`src/rtl/sfx_pkg.sv`:
```
// Shared types and melody tables for the win/loss jingle sequencer.
// Half periods are counted in sample ticks; entry 0 is the first note played.
package sfx_pkg;

    typedef enum logic [1:0] {
        IDLE     = 2'd0,
        PLAY     = 2'd1,
        WAIT_RDY = 2'd2
    } state_t;

    typedef enum logic {
        MEL_VICTORY = 1'b0,
        MEL_DEFEAT  = 1'b1
    } melody_t;

    localparam int HP_W = 7;

    // C5 E5 G5 C6 and G4 E4 C4; the unused fourth defeat slot is never indexed
    localparam logic [3:0][HP_W-1:0] VIC_HP = {7'd23, 7'd31, 7'd36, 7'd46};
    localparam logic [3:0][HP_W-1:0] DEF_HP = {7'd92, 7'd92, 7'd73, 7'd61};

    localparam int VIC_NOTES = 4;
    localparam int DEF_NOTES = 3;

    function automatic logic [HP_W-1:0] half_period(input melody_t m, input logic [1:0] idx);
        return (m == MEL_VICTORY) ? VIC_HP[idx] : DEF_HP[idx];
    endfunction

    function automatic logic [1:0] last_note(input melody_t m);
        return (m == MEL_VICTORY) ? 2'(VIC_NOTES - 1) : 2'(DEF_NOTES - 1);
    endfunction

endpackage

```
`src/rtl/sample_tick_gen.sv`:
```
// Free-running sample-rate divider: one-cycle tick at the terminal count.
module sample_tick_gen #(
    parameter int SAMPLE_DIV = 1042
) (
    input  logic CLOCK_50,
    input  logic reset_n,
    output logic tick
);

    localparam int CW = (SAMPLE_DIV > 1) ? $clog2(SAMPLE_DIV) : 1;
    localparam logic [CW-1:0] TERM = CW'(SAMPLE_DIV - 1);

    logic [CW-1:0] r_cnt;

    always_ff @(posedge CLOCK_50) begin
        if (!reset_n)
            r_cnt <= '0;
        else if (r_cnt == TERM)
            r_cnt <= '0;
        else
            r_cnt <= r_cnt + 1'b1;
    end

    assign tick = (r_cnt == TERM);

endmodule

```
`src/rtl/game_sfx_gen.sv`:
```
// Win/loss jingle sequencer: square-wave notes written to the codec port,
// one sample per accepted tick, holding write until the codec takes it.
module game_sfx_gen
    import sfx_pkg::*;
#(
    parameter int                SAMPLE_DIV   = 1042,
    parameter int                DATA_W       = 24,
    parameter logic [DATA_W-1:0] AMPL         = DATA_W'(24'h100000),
    parameter int                NOTE_SAMPLES = 7200
) (
    input  logic              CLOCK_50,
    input  logic              reset_n,
    input  logic              victory,
    input  logic              done,
    input  logic              write_ready,
    output logic              write,
    output logic [DATA_W-1:0] writedata_left,
    output logic [DATA_W-1:0] writedata_right,
    output logic              busy
);

    localparam int NCW = (NOTE_SAMPLES > 1) ? $clog2(NOTE_SAMPLES) : 1;
    localparam logic [NCW-1:0]    NOTE_LAST = NCW'(NOTE_SAMPLES - 1);
    localparam logic [DATA_W-1:0] NEG_AMPL  = (~AMPL) + {{(DATA_W-1){1'b0}}, 1'b1};

    logic w_tick;

    sample_tick_gen #(.SAMPLE_DIV(SAMPLE_DIV)) u_tick (
        .CLOCK_50 (CLOCK_50),
        .reset_n  (reset_n),
        .tick     (w_tick)
    );

    // r_arm masks the first cycle after reset so a level held through reset
    // is not mistaken for a fresh win/loss.
    logic r_vic_q, r_done_q, r_arm;
    logic w_vic_rise, w_done_rise;

    always_ff @(posedge CLOCK_50) begin
        if (!reset_n) begin
            r_vic_q  <= 1'b0;
            r_done_q <= 1'b0;
            r_arm    <= 1'b0;
        end else begin
            r_vic_q  <= victory;
            r_done_q <= done;
            r_arm    <= 1'b1;
        end
    end

    assign w_vic_rise  = r_arm & victory & ~r_vic_q;
    assign w_done_rise = r_arm & done & ~r_done_q;

    state_t            r_state;
    melody_t           r_mel;
    logic [1:0]        r_note_idx;
    logic [NCW-1:0]    r_note_cnt;
    logic [HP_W-1:0]   r_half_cnt;
    logic              r_pol;
    logic              r_last;
    logic              r_write;
    logic              r_busy;
    logic [DATA_W-1:0] r_data;

    logic [HP_W-1:0] w_hp;
    logic            w_note_end;
    logic            w_half_end;
    logic            w_last_note;

    assign w_hp        = half_period(r_mel, r_note_idx);
    assign w_note_end  = (r_note_cnt == NOTE_LAST);
    assign w_half_end  = (r_half_cnt == w_hp - 7'd1);
    assign w_last_note = (r_note_idx == last_note(r_mel));

    always_ff @(posedge CLOCK_50) begin
        if (!reset_n) begin
            r_state    <= IDLE;
            r_mel      <= MEL_VICTORY;
            r_note_idx <= '0;
            r_note_cnt <= '0;
            r_half_cnt <= '0;
            r_pol      <= 1'b1;
            r_last     <= 1'b0;
            r_write    <= 1'b0;
            r_busy     <= 1'b0;
            r_data     <= '0;
        end else begin
            case (r_state)
                IDLE: begin
                    if (w_vic_rise || w_done_rise) begin
                        r_mel      <= w_vic_rise ? MEL_VICTORY : MEL_DEFEAT;
                        r_note_idx <= '0;
                        r_note_cnt <= '0;
                        r_half_cnt <= '0;
                        r_pol      <= 1'b1;
                        r_last     <= 1'b0;
                        r_busy     <= 1'b1;
                        r_state    <= PLAY;
                    end
                end
                PLAY: begin
                    if (w_tick) begin
                        r_data  <= r_pol ? AMPL : NEG_AMPL;
                        r_write <= 1'b1;
                        r_state <= WAIT_RDY;
                        if (w_note_end) begin
                            r_note_idx <= r_note_idx + 1'b1;
                            r_note_cnt <= '0;
                            r_half_cnt <= '0;
                            r_pol      <= 1'b1;
                            r_last     <= w_last_note;
                        end else begin
                            r_note_cnt <= r_note_cnt + 1'b1;
                            if (w_half_end) begin
                                r_pol      <= ~r_pol;
                                r_half_cnt <= '0;
                            end else begin
                                r_half_cnt <= r_half_cnt + 1'b1;
                            end
                        end
                    end
                end
                WAIT_RDY: begin
                    // Ticks seen here are dropped; only one sample is ever in flight.
                    if (write_ready) begin
                        r_write <= 1'b0;
                        if (r_last) begin
                            r_busy  <= 1'b0;
                            r_state <= IDLE;
                        end else begin
                            r_state <= PLAY;
                        end
                    end
                end
                default: r_state <= IDLE;
            endcase
        end
    end

    assign write           = r_write;
    assign writedata_left  = r_data;
    assign writedata_right = r_data;
    assign busy            = r_busy;

endmodule
```
`config.mk`:
```
export PLATFORM = ihp-sg13g2
export DESIGN_NAME = game_sfx_gen
export DESIGN_NICKNAME = d
export VERILOG_FILES = /design/src/rtl/sfx_pkg.sv /design/src/rtl/sample_tick_gen.sv /design/src/rtl/game_sfx_gen.sv
export SDC_FILE = /design/constraint.sdc
export NUM_CORES = 1
export LEC_CHECK = 0
export BUFFER_PORTS_ARGS = -buffer_cell sg13g2_buf_2
export CAP_MARGIN = 20
export CORE_ASPECT_RATIO = 1.2
export CORE_MARGIN = 20
export CORE_UTILIZATION = 35
export CTS_BUF_LIST = sg13g2_buf_4 sg13g2_buf_8
export DETAILED_ROUTE_END_ITERATION = 8
export SYNTH_ARGS = -nofsm -noshare
export SYNTH_HDL_FRONTEND = slang
export SYNTH_SLANG_ARGS = --single-unit
export TNS_END_PERCENT = 50
```
`constraint.sdc`:
```
create_clock -name CLOCK_50 -period 2.4 [get_ports CLOCK_50]
set_input_delay 0.24 -clock CLOCK_50 [delete_from_list [all_inputs] [get_ports CLOCK_50]]
set_output_delay 0.24 -clock CLOCK_50 [all_outputs]
set_load 0.05 [all_outputs]
```
# Yosys cells after proc, flatten, opt, wreduce, memory -nomap -nowiden
# Index checks and enable logic that the tools add are counted.
# Widths: inputs -> output; s select.
# word_totals
regBits,67
elab_cells,96
# classes
add_sub_neg,5
magnitude_cmp,1
n_reduce_logical,14
bitwise_logic,8
muxes,42
n_eq_ne,12
# ops
operator,n
$mux 7,7
$mux 13,3
$bmux 7 s2,2
$pmux 13 s2,1
$mux 24,1
$mux 1,15
$pmux 7 s2,1
$add 13x1->13 const B,1
$eq 13x13->1 const B,1
$mux 2,6
$reduce_and 4->1,3
$add 11x1->11 const B,1
$eq 11x11->1 const B,1
$reduce_and 3->1,3
$ne 2x2->1 const B,4
$pmux 1 s2,4
$add 7x1->7 const B,1
$eq 7x7->1,1
$sub 7x1->7 const B,1
$pmux 2 s3,1
$reduce_bool 2->1,3
$and 1x1->1,4
$not 1->1,4
$pmux 2 s2,1
other kinds (11),12

# Longest topological paths before layout
# Gate-level depths: netlist (run 1).
# logic_depth
depth_word,9
depth_mapped,9

# By module
# From an unflattened synthesis (run 1), not the netlist that was laid out.
# unflattened
cells_unflattened,321
hier_area_um2,4829.9
# by_module_without_submodules
mod,cells_each,n_inst,seq_area_each_um2,area_per_inst_um2
game_sfx_gen,264,1,1665.6,3795.6
sample_tick_gen,57,1,538.9,1034.2

# Worst setup path before layout (run 1)
# OpenSTA, ideal clock, no wires.
# synth_timing
kind,register -> register
from,register u_tick.r_cnt[1]
to,register r_half_cnt[3]
path_buffers,2
setup_slack_ns,1.213
t_arrival_ns,1.052
required_time_ns,2.265
path_stages_with_launch,9
cell_sequence,dfrbpq_1 -> nand2b_2 -> nor4_2 -> a22oi_1 -> buf_1 -> buf_4 -> nor4_1 -> xnor2_1 -> a21oi_1
# synth_between
elab_chain_cells,3
# synth_lines
element,line,source
"start, declared",sample_tick_gen.sv:13,logic [CW-1:0] r_cnt;
"start signal, assigned",sample_tick_gen.sv:21,r_cnt <= r_cnt + 1'b1;
$eq 11x11->1,sample_tick_gen.sv:24,assign tick = (r_cnt == TERM);
$ne 2x1->1 (no source line),--,
$reduce_and 3->1 (no source line),--,
"end signal, assigned",game_sfx_gen.sv:118,r_half_cnt <= r_half_cnt + 1'b1;
"end, declared",game_sfx_gen.sv:58,logic [HP_W-1:0] r_half_cnt;
# Every way passes these cells.
# A chain may end at the register's enable or synchronous reset.

# Final worst setup path (run 1)
# layout_timing
from,register u_tick.r_cnt[1]
to,register r_note_cnt[9]
# layout_between
elab_chain_cells,3
# layout_lines
element,line,source
$eq 11x11->1,sample_tick_gen.sv:24,
$ne 2x1->1 (no source line),--,
$reduce_and 3->1 (no source line),--,
"end signal, assigned",game_sfx_gen.sv:113,r_note_cnt <= r_note_cnt + 1'b1;
"end, declared",game_sfx_gen.sv:57,logic [NCW-1:0] r_note_cnt;
# Every way passes these cells.

==> results of run 1 <==
[routing by layer]
metal   vias up  GRT usage (%)
Metal2      874           11.9
Metal1     1124              -
Metal4        0              0
Metal3       39           6.56
Metal5        -              0
[kinds of logic after synthesis]
group / count (synthesis) / synth area share (%)
xor gates and xnor gates: 28 / 8.40
buffers and inverters: 73 / 11.0
DFF: 45 / 45.6
and+or+nand+nor: 136 / 25.2
AOI/OAI and AO/OA: 43 / 8.81
other: 2 / 0.300
muxes: 2 / 0.750
[state kept, by name, summed over array words and instances, names as in the netlist, 2 cells and up]
register        flops
r_state             2
r_note_cnt         13
writedata_left      2
u_tick.r_cnt       11
r_note_idx          2
r_half_cnt          7
[worst max-delay path, delay by kind of cell (launching register included)]
family	cells	cell delay, ns
flops	1	0.21
xor+xnor	1	0.14
compound gates	1	0.16
simple gates	4	0.61
buf+inv	2	0.34
[cells in the mapped netlist (all sizes together)]
cell type and instances:
xor2 9, nor2b 3, nor2 43, and3 3, nand3b 3, o21ai 14
or2 7, buf 55, a21o 1, nand2b 11, tiehi 1, nor4 8
a21oi 18, inv 18, nand2 22, and4 2, nand3 7, nor3 10
dfrbpq 45, mux2 2, a221oi 4, xnor2 19, and2 8, tielo 1
a22oi 6, nand4 9
[area by class of cell]
type                       count  area (sq um)  area share [%]
multi-input combinational    209          2090            39.0
timing repair buffer          24           200            3.73
clock buffer                   9           131            2.44
sequential                    45          2200            41.2
tie                           85           617            11.5
inverter                      18          99.8            1.86
clock inverter                 3          16.3           0.305
[where the power goes]
| part | switching [mW] | internal [mW] |
|---|---|---|
| Combinational | 0.116 | 0.0241 |
| Clock | 0.165 | 0.141 |
| Sequential | 0.00848 | 1.02 |
| Total | 0.290 | 1.19 |
[cell usage in the layout, fill, tap and decap left out, types with 8 or more instances in the layout]
cell type	synthesis	layout
dfrbpq_1	45	45
a21oi_1	18	18
nor3_1	9	9
buf_4	2	9
nor2_1	42	42
inv_1	17	20
nand2_1	22	22
tiehi	1	45
buf_1	50	10
buf_2	2	14
and2_1	8	8
tielo	1	40
o21ai_1	14	14
xor2_1	9	9
nand2b_1	8	8
xnor2_1	19	19
nand4_1	9	9
[worst max-delay path by stage]
| stage | from | to | slack (ns) | cells after the start |
|---|---|---|---|---|
| floorplan | u_tick.r_cnt[1] | r_half_cnt[3] | 1.21 | 8 |
| global placement | victory | r_note_cnt[9] | 0.90 | 9 |
| detailed placement | victory | r_note_cnt[12] | 0.87 | 9 |
| CTS | u_tick.r_cnt[1] | r_note_cnt[9] | 0.87 | 8 |
| global route | r_state[1] | r_note_cnt[9] | 0.72 | 8 |
| finish | u_tick.r_cnt[1] | r_note_cnt[9] | 0.84 | 8 |
[metrics by stage]
step	worst slack, ns	power, mW	std cells
after floorplan	1.21	1.18	412
after CTS	0.873	1.49	393
after global routing	0.719	1.54	393
after detailed placement	0.868	1.18	381
final	0.841	1.48	393
after global placement	0.902	1.18	381
==> results by group, run 1 <==
CTS
  • CTS resizes: 0
  • Total number of H-tree levels: 3
  • Clock sink count: 45
  • Clock buffer depth: 2
  • CTS root buffer: buf_4
  • Insertion delay to the later sink of the worst-skew pair: 0.23 ns
  • Post-CTS Hold Buffers: 0
  • CTS buffer count: 9
  • Setup repair bufs after CTS: 0
  • Clock slew at reported path FFs: 0.05 ns
  • CTS tree: done

Worst setup path
  • Critical Path Max Stage Delay: 0.21 ns
  • Flop-to-flop setup slack: 0.84 ns
  • Worst path cell trace: nand2b_2, nor4_2, a22oi_1, buf_1, buf_1, nor4_1, xnor2_1, nor2_1
  • Critical path class: flop to flop
  • Arr. time, crit path: 1.67 ns
  • Crit end category: flop
  • Worst EP required: 2.51 ns
  • Worst r2r src: u_tick.r_cnt[1]
  • R2R cell count: 8
  • CP max-delay cell: dfrbpq_1
  • R2r endpoint: r_note_cnt[9]
  • CP Launch Type: flop
  • CP Max Fanout: 8
  • Most used cell, CP: buf_1

Final layout
  • Area grow syn2layout: 10.6%
  • Fin util: 40.1%
  • Nets: 397
  • Fillers: 872
  • N_diodes: 0
  • Fraction of layout cells with a size suffix above 1: 7.89%
  • Design Area, Final: 0.00535 sq mm

Detailed routing
  • Drt initial violations: 86
  • Initial DRT Pass Iterations: 4
  • Vias per cell: 5.18
  • Routed Antenna Nets: 0
  • Routed Wire Length: 7840 um
  • Metal4 wire length: 167 um
  • Top Layer Used: Metal4
  • WL per Instance: 20.0 um
  • Via count: 2037
  • Metal3 wire len: 3180 um
  • # DRC: 0
  • Metal2 WL: 4500 um

Global routing
  • Initial antenna violation count: 0
  • Gr usage total: 4.45%
  • Grt total ovfl: 0
  • First-pass GRT wire length: 12500 um
  • Largest net degree at the start of global routing: 9
  • Number of global-route vias before repair: 2081

STA
  • Max Transition Viols Final: 0
  • Total negative setup slack: 0 ns
  • Worst Tran Pin Value: 0.369 ns
  • Final worst-path cycle share: 65.0%
  • Final Hold Violating Endpoints: 0
  • Final min period: 1.56 ns
  • Worst slew margin: 85.3%
  • Unrepaired setup endpoints after global routing: no
  • Pins over their fanout limit: 0
  • Max Clk Rate: 0.641 GHz
  • Final worst clock skew: 0.00543 ns
  • Hold slack final: 0.149 ns
  • Final setup vio count: 0

Die
  • Chip Width: 147 um
  • Die ar.: 0.0249 sq mm
  • Initial Utilization: 36.2%
  • Num rows: 33
  • Well Taps: 0
  • Io pins: 55
  • Die height: 169 um
  • Core area: 0.0134 sq mm

Power and ir drop
  • Power Dens Cells: 276 mW/mm^2
  • Leakage power: 507 nW
  • VDD IR-drop max: 0.00218 V

Logic synthesis
  • Number of synthesized register bits: 45
  • Synth cell types: 35
  • Syn. warnings: 1
  • Top cell type's share of synthesized area: 45.6%
  • Syn Area/Cell: 14.7 sq um
  • Sequential fraction of the synthesis area: 45.6%
  • Synth Cell Area: 0.00484 sq mm
  • Area leader, netlist: dfrbpq_1
  • Syn Inst Count: 329
  • Largest cells by area after synthesis: dfrbpq_1 46%, buf_1 7.5%, nor2_1 6.3%, xnor2_1 5.7%, a21oi_1 3.4%

Hold path
  • Worst Hold Depth: 1
  • Hold endpoint: r_arm
  • Min-Delay Path Class: primary input to flop
  • Hold path startpoint: reset_n

Placed design
  • Placed Area: 0.00521 sq mm
  • Gpl congestion: 0.528
  • DP HPWL: 6240 um
  • Port buffer count: 14

Outcome
  • Status: finished clean

Run
  • Max-Cap Viols: 0
(Power assumes the default switching activity.)
==> run 2: changes to the inputs <==
--- a/config.mk
+++ b/config.mk
@@ -5,6 +5,7 @@
 export SDC_FILE = /design/constraint.sdc
 export NUM_CORES = 1
 export LEC_CHECK = 0
+export ABC_AREA = 1
 export BUFFER_PORTS_ARGS = -buffer_cell sg13g2_buf_2
 export CAP_MARGIN = 20
 export CORE_ASPECT_RATIO = 1.2
==> constraint.sdc (replaced) <==
create_clock -name CLOCK_50 -period 1.5 [get_ports CLOCK_50]
set_input_delay 0.15 -clock CLOCK_50 [delete_from_list [all_inputs] [get_ports CLOCK_50]]
set_output_delay 0.15 -clock CLOCK_50 [all_outputs]
set_load 0.05 [all_outputs]
==> results by group, run 2 <==
STA
  • Max Transition Viols Final: 0 (unchanged)
  • Max Clk Rate: 0.753 GHz (was 0.641 GHz)
  • Final worst-path cycle share: 88.5% (was 65.0%)
  • Final min period: 1.33 ns (was 1.56 ns)
  • Unrepaired setup endpoints after global routing: no (unchanged)
  • Final setup vio count: 0 (unchanged)
  • Worst Tran Pin Value: 0.207 ns (was 0.369 ns)
  • Final Hold Violating Endpoints: 0 (unchanged)
  • Pins over their fanout limit: 0 (unchanged)
  • Final worst clock skew: 0.00553 ns (was 0.00543 ns)
  • Total negative setup slack: 0 ns (unchanged)
  • Worst slew margin: 91.8% (was 85.3%)

Worst setup path
  • Cell depth of the worst setup path: 9 (was 8)
  • CP max-delay cell: dfrbpq_1 (unchanged)
  • R2r endpoint: r_note_cnt[11] (was r_note_cnt[9])
  • Worst EP required: 1.62 ns (was 2.51 ns)
  • Critical Path Max Stage Delay: 0.22 ns (was 0.21 ns)
  • Worst r2r src: r_note_cnt[0] (was u_tick.r_cnt[1])
  • CP Launch Type: flop (unchanged)
  • Worst path cell trace: nand3_1, nor3_2, nand2_1, nor2_2, nand3_1, nor2b_2, nand2_2, nand2b_1, nor2b_2 (was nand2b_2, nor4_2, a22oi_1, buf_1, buf_1, nor4_1, xnor2_1, nor2_1)
  • Crit path launch: r_note_cnt[0] (was u_tick.r_cnt[1])
  • CP endpoint: r_note_cnt[11] (was r_note_cnt[9])
  • Crit end category: flop (unchanged)
  • CP Max Fanout: 5 (was 8)
  • Flop-to-flop setup slack: 0.17 ns (was 0.84 ns)
  • Critical path class: flop to flop (unchanged)
  • Arr. time, crit path: 1.45 ns (was 1.67 ns)
  • R2R cell count: 9 (was 8)
  • Largest delay share family, worst path: simple AND/OR/NAND/NOR gates (unchanged)
  • Buf/Inv on CP: 0 (was 2)

Outcome
  • Status: finished clean (unchanged)

Logic synthesis
  • Syn Area/Cell: 13.4 sq um (was 14.7 sq um)
  • Main synth FF type: dfrbpq_1 (unchanged)
  • Syn Inst Count: 341 (was 329)
  • Synth Cell Area: 0.00457 sq mm (was 0.00484 sq mm)
  • Syn. warnings: 1 (unchanged)
  • Top cell type's share of synthesized area: 48.3% (was 45.6%)
  • Sequential fraction of the synthesis area: 48.3% (was 45.6%)
  • Most frequent cell after synthesis: buf_1 (unchanged)
  • Synth cell types: 26 (was 35)
  • Largest cells by area after synthesis: dfrbpq_1 48%, buf_1 7.8%, nor2_1 7.0%, nand2_1 6.2%, nor3_1 5.8% (was dfrbpq_1 46%, buf_1 7.5%, nor2_1 6.3%, xnor2_1 5.7%, a21oi_1 3.4%)
  • Number of synthesized register bits: 45 (unchanged)
  • Area leader, netlist: dfrbpq_1 (unchanged)
  • Commonest cells in the netlist: 49 x buf_1, 45 x dfrbpq_1, 44 x nor2_1 (was 50 x buf_1, 45 x dfrbpq_1, 42 x nor2_1)

Final layout
  • Max reg flops: 13 (unchanged)
  • Fraction of layout cells with a size suffix above 1: 9.25% (was 7.89%)
  • Biggest register: r_note_cnt (unchanged)
  • Nets: 415 (was 397)
  • Top Registers: r_note_cnt: 13 flops, u_tick.r_cnt: 11 flops, r_half_cnt: 7 flops (unchanged)
  • Most frequent cells in the layout: 46 x inv_1, 45 x dfrbpq_1, 45 x tiehi, 43 x nor2_1, 40 x tielo (was 45 x dfrbpq_1, 45 x tiehi, 42 x nor2_1, 40 x tielo, 22 x nand2_1)
  • Fin cells: 411 (was 393)
  • Area grow syn2layout: 13.4% (was 10.6%)
  • Most common cell after layout, fill and taps aside: inv_1
  • N_diodes: 0 (unchanged)

Die
  • Die height: 165 um (was 169 um)
  • Well Taps: 0 (unchanged)
  • Initial Utilization: 36.4% (was 36.2%)
  • Die ar.: 0.0238 sq mm (was 0.0249 sq mm)
  • Num rows: 32 (was 33)
  • Core area: 0.0125 sq mm (was 0.0134 sq mm)
  • Chip Width: 144 um (was 147 um)
  • Io pins: 55 (unchanged)

Power and ir drop
  • Net Sw Power: 0.556 mW (was 0.290 mW)
  • Power Dens Cells: 488 mW/mm^2 (was 276 mW/mm^2)
  • Leakage power: 467 nW (was 507 nW)
  • Switching Fraction: 22.0% (was 19.6%)
  • Reg power frac: 67.2% (was 69.8%)
  • P_int: 1.97 mW (was 1.19 mW)
  • Overall Power: 2.53 mW (was 1.48 mW)
  • VDD IR-drop max: 0.00405 V (was 0.00218 V)
  • Logic pwr share: 13.2% (was 9.5%)
  • Clk pwr share: 19.6% (was 20.7%)

Global routing
  • Initial antenna violation count: 0 (unchanged)
  • Number of global-route vias before repair: 1983 (was 2081)
  • First-pass GRT wire length: 12500 um (about the same)
  • Gr usage total: 4.72% (was 4.45%)
  • Largest net degree at the start of global routing: 9 (unchanged)
  • Grt total ovfl: 0 (unchanged)

CTS
  • CTS buffer count: 9 (unchanged)
  • CTS tree: done (unchanged)
  • Insertion delay to the later sink of the worst-skew pair: 0.24 ns (was 0.23 ns)
  • Clock buffer depth: 2 (unchanged)
  • Clock slew at reported path FFs: 0.05 ns (about the same)
  • CTS root buffer: buf_4 (unchanged)
  • Total number of H-tree levels: 3 (unchanged)
  • Clock sink count: 45 (unchanged)
  • Post-CTS Hold Buffers: 0 (unchanged)

Placed design
  • DP HPWL: 6330 um (was 6240 um)
  • Port buffer count: 14 (unchanged)
  • DP Cell Count: 397 (was 381)
  • Gpl congestion: 0.504 (was 0.528)

Detailed routing
  • Drt initial violations: 108 (was 86)
  • WL per Instance: 19.0 um (was 20.0 um)
  • Routed Antenna Nets: 0 (unchanged)
  • Vias per cell: 4.90 (was 5.18)
  • Routed Wire Length: 7790 um (was 7840 um)
  • # DRC: 0 (unchanged)
  • Via count: 2013 (was 2037)
  • Initial DRT Pass Iterations: 4 (unchanged)

Run
  • Max-Cap Viols: 0 (unchanged)

Hold path
  • Min-Delay Path Class: primary input to flop (unchanged)
## run 2: metal layers
| layer | vias up | GRT usage [%] | wire [um] |
|---|---|---|---|
| Metal2 | 858 | 13.4 | 4860 |
| Metal4 | 0 | 0 | 46 |
| Metal3 | 20 | 6.50 | 2880 |
| Metal1 | 1135 | - | - |
| Metal5 | - | 0 | 0 |
## run 2: worst min path at each step
stage,startpoint,to,slack [ns],cells past startpoint
2_1_floorplan,reset_n,r_arm,0.18,0
4_1_cts,victory,r_vic_q,0.05,3
5_1_grt,victory,r_vic_q,0.05,3
3_3_place_gp,r_note_cnt[4],r_note_cnt[4],0.28,2
3_5_place_dp,r_note_cnt[4],r_note_cnt[4],0.28,2
6_report,victory,r_vic_q,0.07,3
## run 2: per-stage QoR
| stage | hold slack [ns] | utilization [%] | worst slack, ns | area, sq um |
|---|---|---|---|---|
| finish | 0.0690 | 41.3 | 0.172 | 5180 |
| global placement | 0.281 | 39.8 | 0.149 | 5000 |
| detailed placement | 0.285 | 39.8 | 0.130 | 5000 |
| CTS | 0.0531 | 41.0 | 0.108 | 5140 |
| global route | 0.0474 | 41.3 | 0.00467 | 5180 |
| floorplan | 0.182 | - | 0.274 | 5170 |
## run 2: cells by family after synthesis
| logic type | synth area share [%] |
|---|---|
| flops | 48.3 |
| compound gates | 7.75 |
| simple gates | 28.7 |
| buf+inv | 13.6 |
| other cells | 0.318 |
| xor+xnor | 1.27 |
## run 2: power groups by stage
stage / clock network, mW / registers (mW) / logic [mW]
2_1_floorplan: 0 / 1.72 / 0.285
3_3_place_gp: 0 / 1.72 / 0.320
3_5_place_dp: 0 / 1.72 / 0.326
4_1_cts: 0.523 / 1.70 / 0.327
5_1_grt: 0.571 / 1.70 / 0.374
6_report: 0.497 / 1.70 / 0.333
## run 2: timing repair
action                     CTS  global route
setup buffers                0             2
setup endpoints to repair    0             3
resized for setup            0             3
## run 2: area by class of cell
type                       instances  area, sq um
clock buffer                       9          131
clock inverter                     3         16.3
fill                             822         7360
inverter                          47          267
multi-input combinational        198         1740
sequential                        45         2200
tie                               85          617
timing repair buffer              24          200
## run 2: worst reg2reg max path: cells and delay by family (launching register included)
| family | cells | stage delay, ns |
|---|---|---|
| and+or+nand+nor | 9 | 1.00 |
| DFF | 1 | 0.22 |
==> run 3: changes to the inputs <==
--- a/config.mk
+++ b/config.mk
@@ -13,6 +13,7 @@
 export CORE_UTILIZATION = 35
 export CTS_BUF_LIST = sg13g2_buf_4 sg13g2_buf_8
 export DETAILED_ROUTE_END_ITERATION = 8
+export SETUP_SLACK_MARGIN = 0.5
 export SYNTH_ARGS = -nofsm -noshare
 export SYNTH_HDL_FRONTEND = slang
 export SYNTH_SLANG_ARGS = --single-unit
==> results by group, run 3 (synthesis results as in run 2) <==
STA
  • Final Hold Violating Endpoints: 0 (unchanged)
  • Final worst clock skew: 0.0101 ns (was 0.00553 ns)
  • Unrepaired setup endpoints after global routing: yes (was no)
  • Final worst-path cycle share: 85.8% (was 88.5%)
  • Worst slew margin: 92.4% (was 91.8%)
  • Total negative setup slack: 0 ns (unchanged)
  • Final min period: 1.29 ns (was 1.33 ns)
  • Max Transition Viols Final: 0 (unchanged)
  • Worst Tran Pin Value: 0.190 ns (was 0.207 ns)
  • Max Clk Rate: 0.777 GHz (was 0.753 GHz)
  • Pins over their fanout limit: 0 (unchanged)
  • Final setup vio count: 0 (unchanged)

Die
  • Well Taps: 0 (unchanged)
  • Die height: 165 um (unchanged)
  • Initial Utilization: 36.4% (unchanged)
  • Core area: 0.0125 sq mm (unchanged)
  • Io pins: 55 (unchanged)
  • Num rows: 32 (unchanged)
  • Die ar.: 0.0238 sq mm (unchanged)
  • Chip Width: 144 um (unchanged)

Final layout
  • N_diodes: 0 (unchanged)
  • Fin cells: 445 (was 411)
  • Most frequent cells in the layout: 45 x tiehi, 43 x inv_1, 40 x tielo, 38 x nor2_1, 38 x dfrbpq_1 (was 46 x inv_1, 45 x dfrbpq_1, 45 x tiehi, 43 x nor2_1, 40 x tielo)
  • Max reg flops: 13 (unchanged)
  • Top Registers: r_note_cnt: 13 flops, u_tick.r_cnt: 11 flops, r_half_cnt: 7 flops (unchanged)
  • Area of the multi-input gates: 0.00190 sq mm (was 0.00174 sq mm)
  • Biggest register: r_note_cnt (unchanged)
  • Fraction of layout cells with a size suffix above 1: 21.1% (was 9.25%)
  • Nets: 445 (was 415)
  • Fillers: 772 (was 822)
  • Area grow syn2layout: 26.0% (was 13.4%)
  • Most common cell after layout, fill and taps aside: tiehi (was inv_1)
  • Register area: 0.00222 sq mm (was 0.00220 sq mm)

Detailed routing
  • # DRC: 0 (unchanged)
  • Routed Wire Length: 8540 um (was 7790 um)
  • Via count: 2253 (was 2013)
  • WL per Instance: 19.2 um (was 19.0 um)
  • Initial DRT Pass Iterations: 4 (unchanged)
  • Vias per cell: 5.06 (was 4.90)
  • Routed Antenna Nets: 0 (unchanged)
  • Drt initial violations: 81 (was 108)

Power and ir drop
  • P_int: 2.07 mW (was 1.97 mW)
  • Clk pwr share: 19.2% (was 19.6%)
  • Net Sw Power: 0.611 mW (was 0.556 mW)
  • Reg power frac: 63.5% (was 67.2%)
  • Power Dens Cells: 466 mW/mm^2 (was 488 mW/mm^2)
  • Leakage power: 443 nW (was 467 nW)
  • VDD IR-drop max: 0.00467 V (was 0.00405 V)
  • Logic pwr share: 17.3% (was 13.2%)
  • Switching Fraction: 22.8% (was 22.0%)

CTS
  • Clock slew at reported path FFs: 0.05 ns (about the same)
  • Clock sink count: 45 (unchanged)
  • Insertion delay to the later sink of the worst-skew pair: 0.23 ns (was 0.24 ns)
  • CTS root buffer: buf_4 (unchanged)
  • CTS buffer count: 9 (unchanged)
  • Clock buffer depth: 2 (unchanged)
  • Total number of H-tree levels: 3 (unchanged)
  • Post-CTS Hold Buffers: 0 (unchanged)
  • CTS tree: done (unchanged)

Worst setup path
  • Critical path class: flop to flop (unchanged)
  • Worst EP required: 1.61 ns (was 1.62 ns)
  • Flop-to-flop setup slack: 0.21 ns (was 0.17 ns)
  • Arr. time, crit path: 1.40 ns (was 1.45 ns)
  • CP Max Fanout: 4 (was 5)
  • CP Launch Type: flop (unchanged)
  • Crit end category: flop (unchanged)

Placed design
  • Gpl congestion: 0.505 (was 0.504)
  • DP Cell Count: 399 (was 397)
  • DP HPWL: 6160 um (was 6330 um)
  • Port buffer count: 14 (unchanged)

Global routing
  • Initial antenna violation count: 0 (unchanged)
  • First-pass GRT wire length: 13000 um (was 12500 um)
  • Number of global-route vias before repair: 2132 (was 1983)
  • Gr usage total: 4.81% (was 4.72%)
  • Grt total ovfl: 0 (unchanged)
  • Largest net degree at the start of global routing: 9 (unchanged)

Run
  • Max-Cap Viols: 0 (unchanged)

Hold path
  • Min-Delay Path Class: primary input to flop (unchanged)

Outcome
  • Status: finished clean (unchanged)
[run 3: cell types whose count changed in the layout (fill, tap and decap cells not counted), sizes merged]
| cell | delta |
|---|---|
| inv | +4 |
| buf | +30 |
[run 3: repair_timing]
action / CTS / global route
cloned: 0 / 0
setup buffers: 21 / 9
endpoints found under the hold margin: 0 / 0
resized for setup: 39 / 22
pin swaps: 10 / 16
endpoints found under the setup margin: 32 / 34
[run 3: worst max-delay path, stage by stage (launching register included)]
cell and delay (ns):
dfrbpq_2 0.20, nor2_2 0.05, nand3_1 0.12, nor2_2 0.07, nand3_1 0.11, nand2_2 0.13, buf_8 0.11, buf_16 0.07
nand3_1 0.12, xnor2_1 0.14, nor2_1 0.06
[run 3: metrics by stage]
step                      setup slack (ns)  hold slack, ns  power (mW)  instance area [sq um]  utilization [%]
after floorplan                      0.294           0.182        2.00                   5190                -
after global placement               0.221           0.280        2.04                   5040             40.2
after detailed placement             0.165           0.287        2.05                   5040             40.2
after CTS                            0.256          0.0581        2.62                   5530             44.1
after global routing                 0.140          0.0500        2.79                   5750             45.9
final                                0.213          0.0711        2.68                   5750             45.9
[run 3: metal layers]
metal	track usage [%]	vias up	routed length, um
Metal3	6.64	71	3000
Metal4	0.283	2	447
Metal1	-	1208	-
Metal2	13.3	972	5070
Metal5	0	-	29
[run 3: path summary, 6_finish.rpt]
check | start | endpoint | cells past startpoint
worst min register to register | r_note_cnt[2] | r_note_cnt[2] | 2
worst max-delay path | u_tick.r_cnt[3] | r_half_cnt[6] | 10
worst min-delay path | done | r_done_q | 3
worst max register to register | u_tick.r_cnt[3] | r_half_cnt[6] | 10
[run 3: cell type report]
cell class,count,area share (%)
Clock buffer,9,2.27
Inverter,47,5.05
Multi-Input combinational cell,198,33.1
Clock inverter,7,0.662
Sequential cell,45,38.5
Tie cell,85,10.7
Timing Repair Buffer,54,9.65
[run 3: power by group through the flow]
stage               Clock (mW)  Combinational [mW]  Sequential, mW
global route             0.581               0.502            1.70
finish                   0.513               0.463            1.70
detailed placement           0               0.328            1.72
CTS                      0.533               0.389            1.70
global placement             0               0.324            1.72
floorplan                    0               0.285            1.72
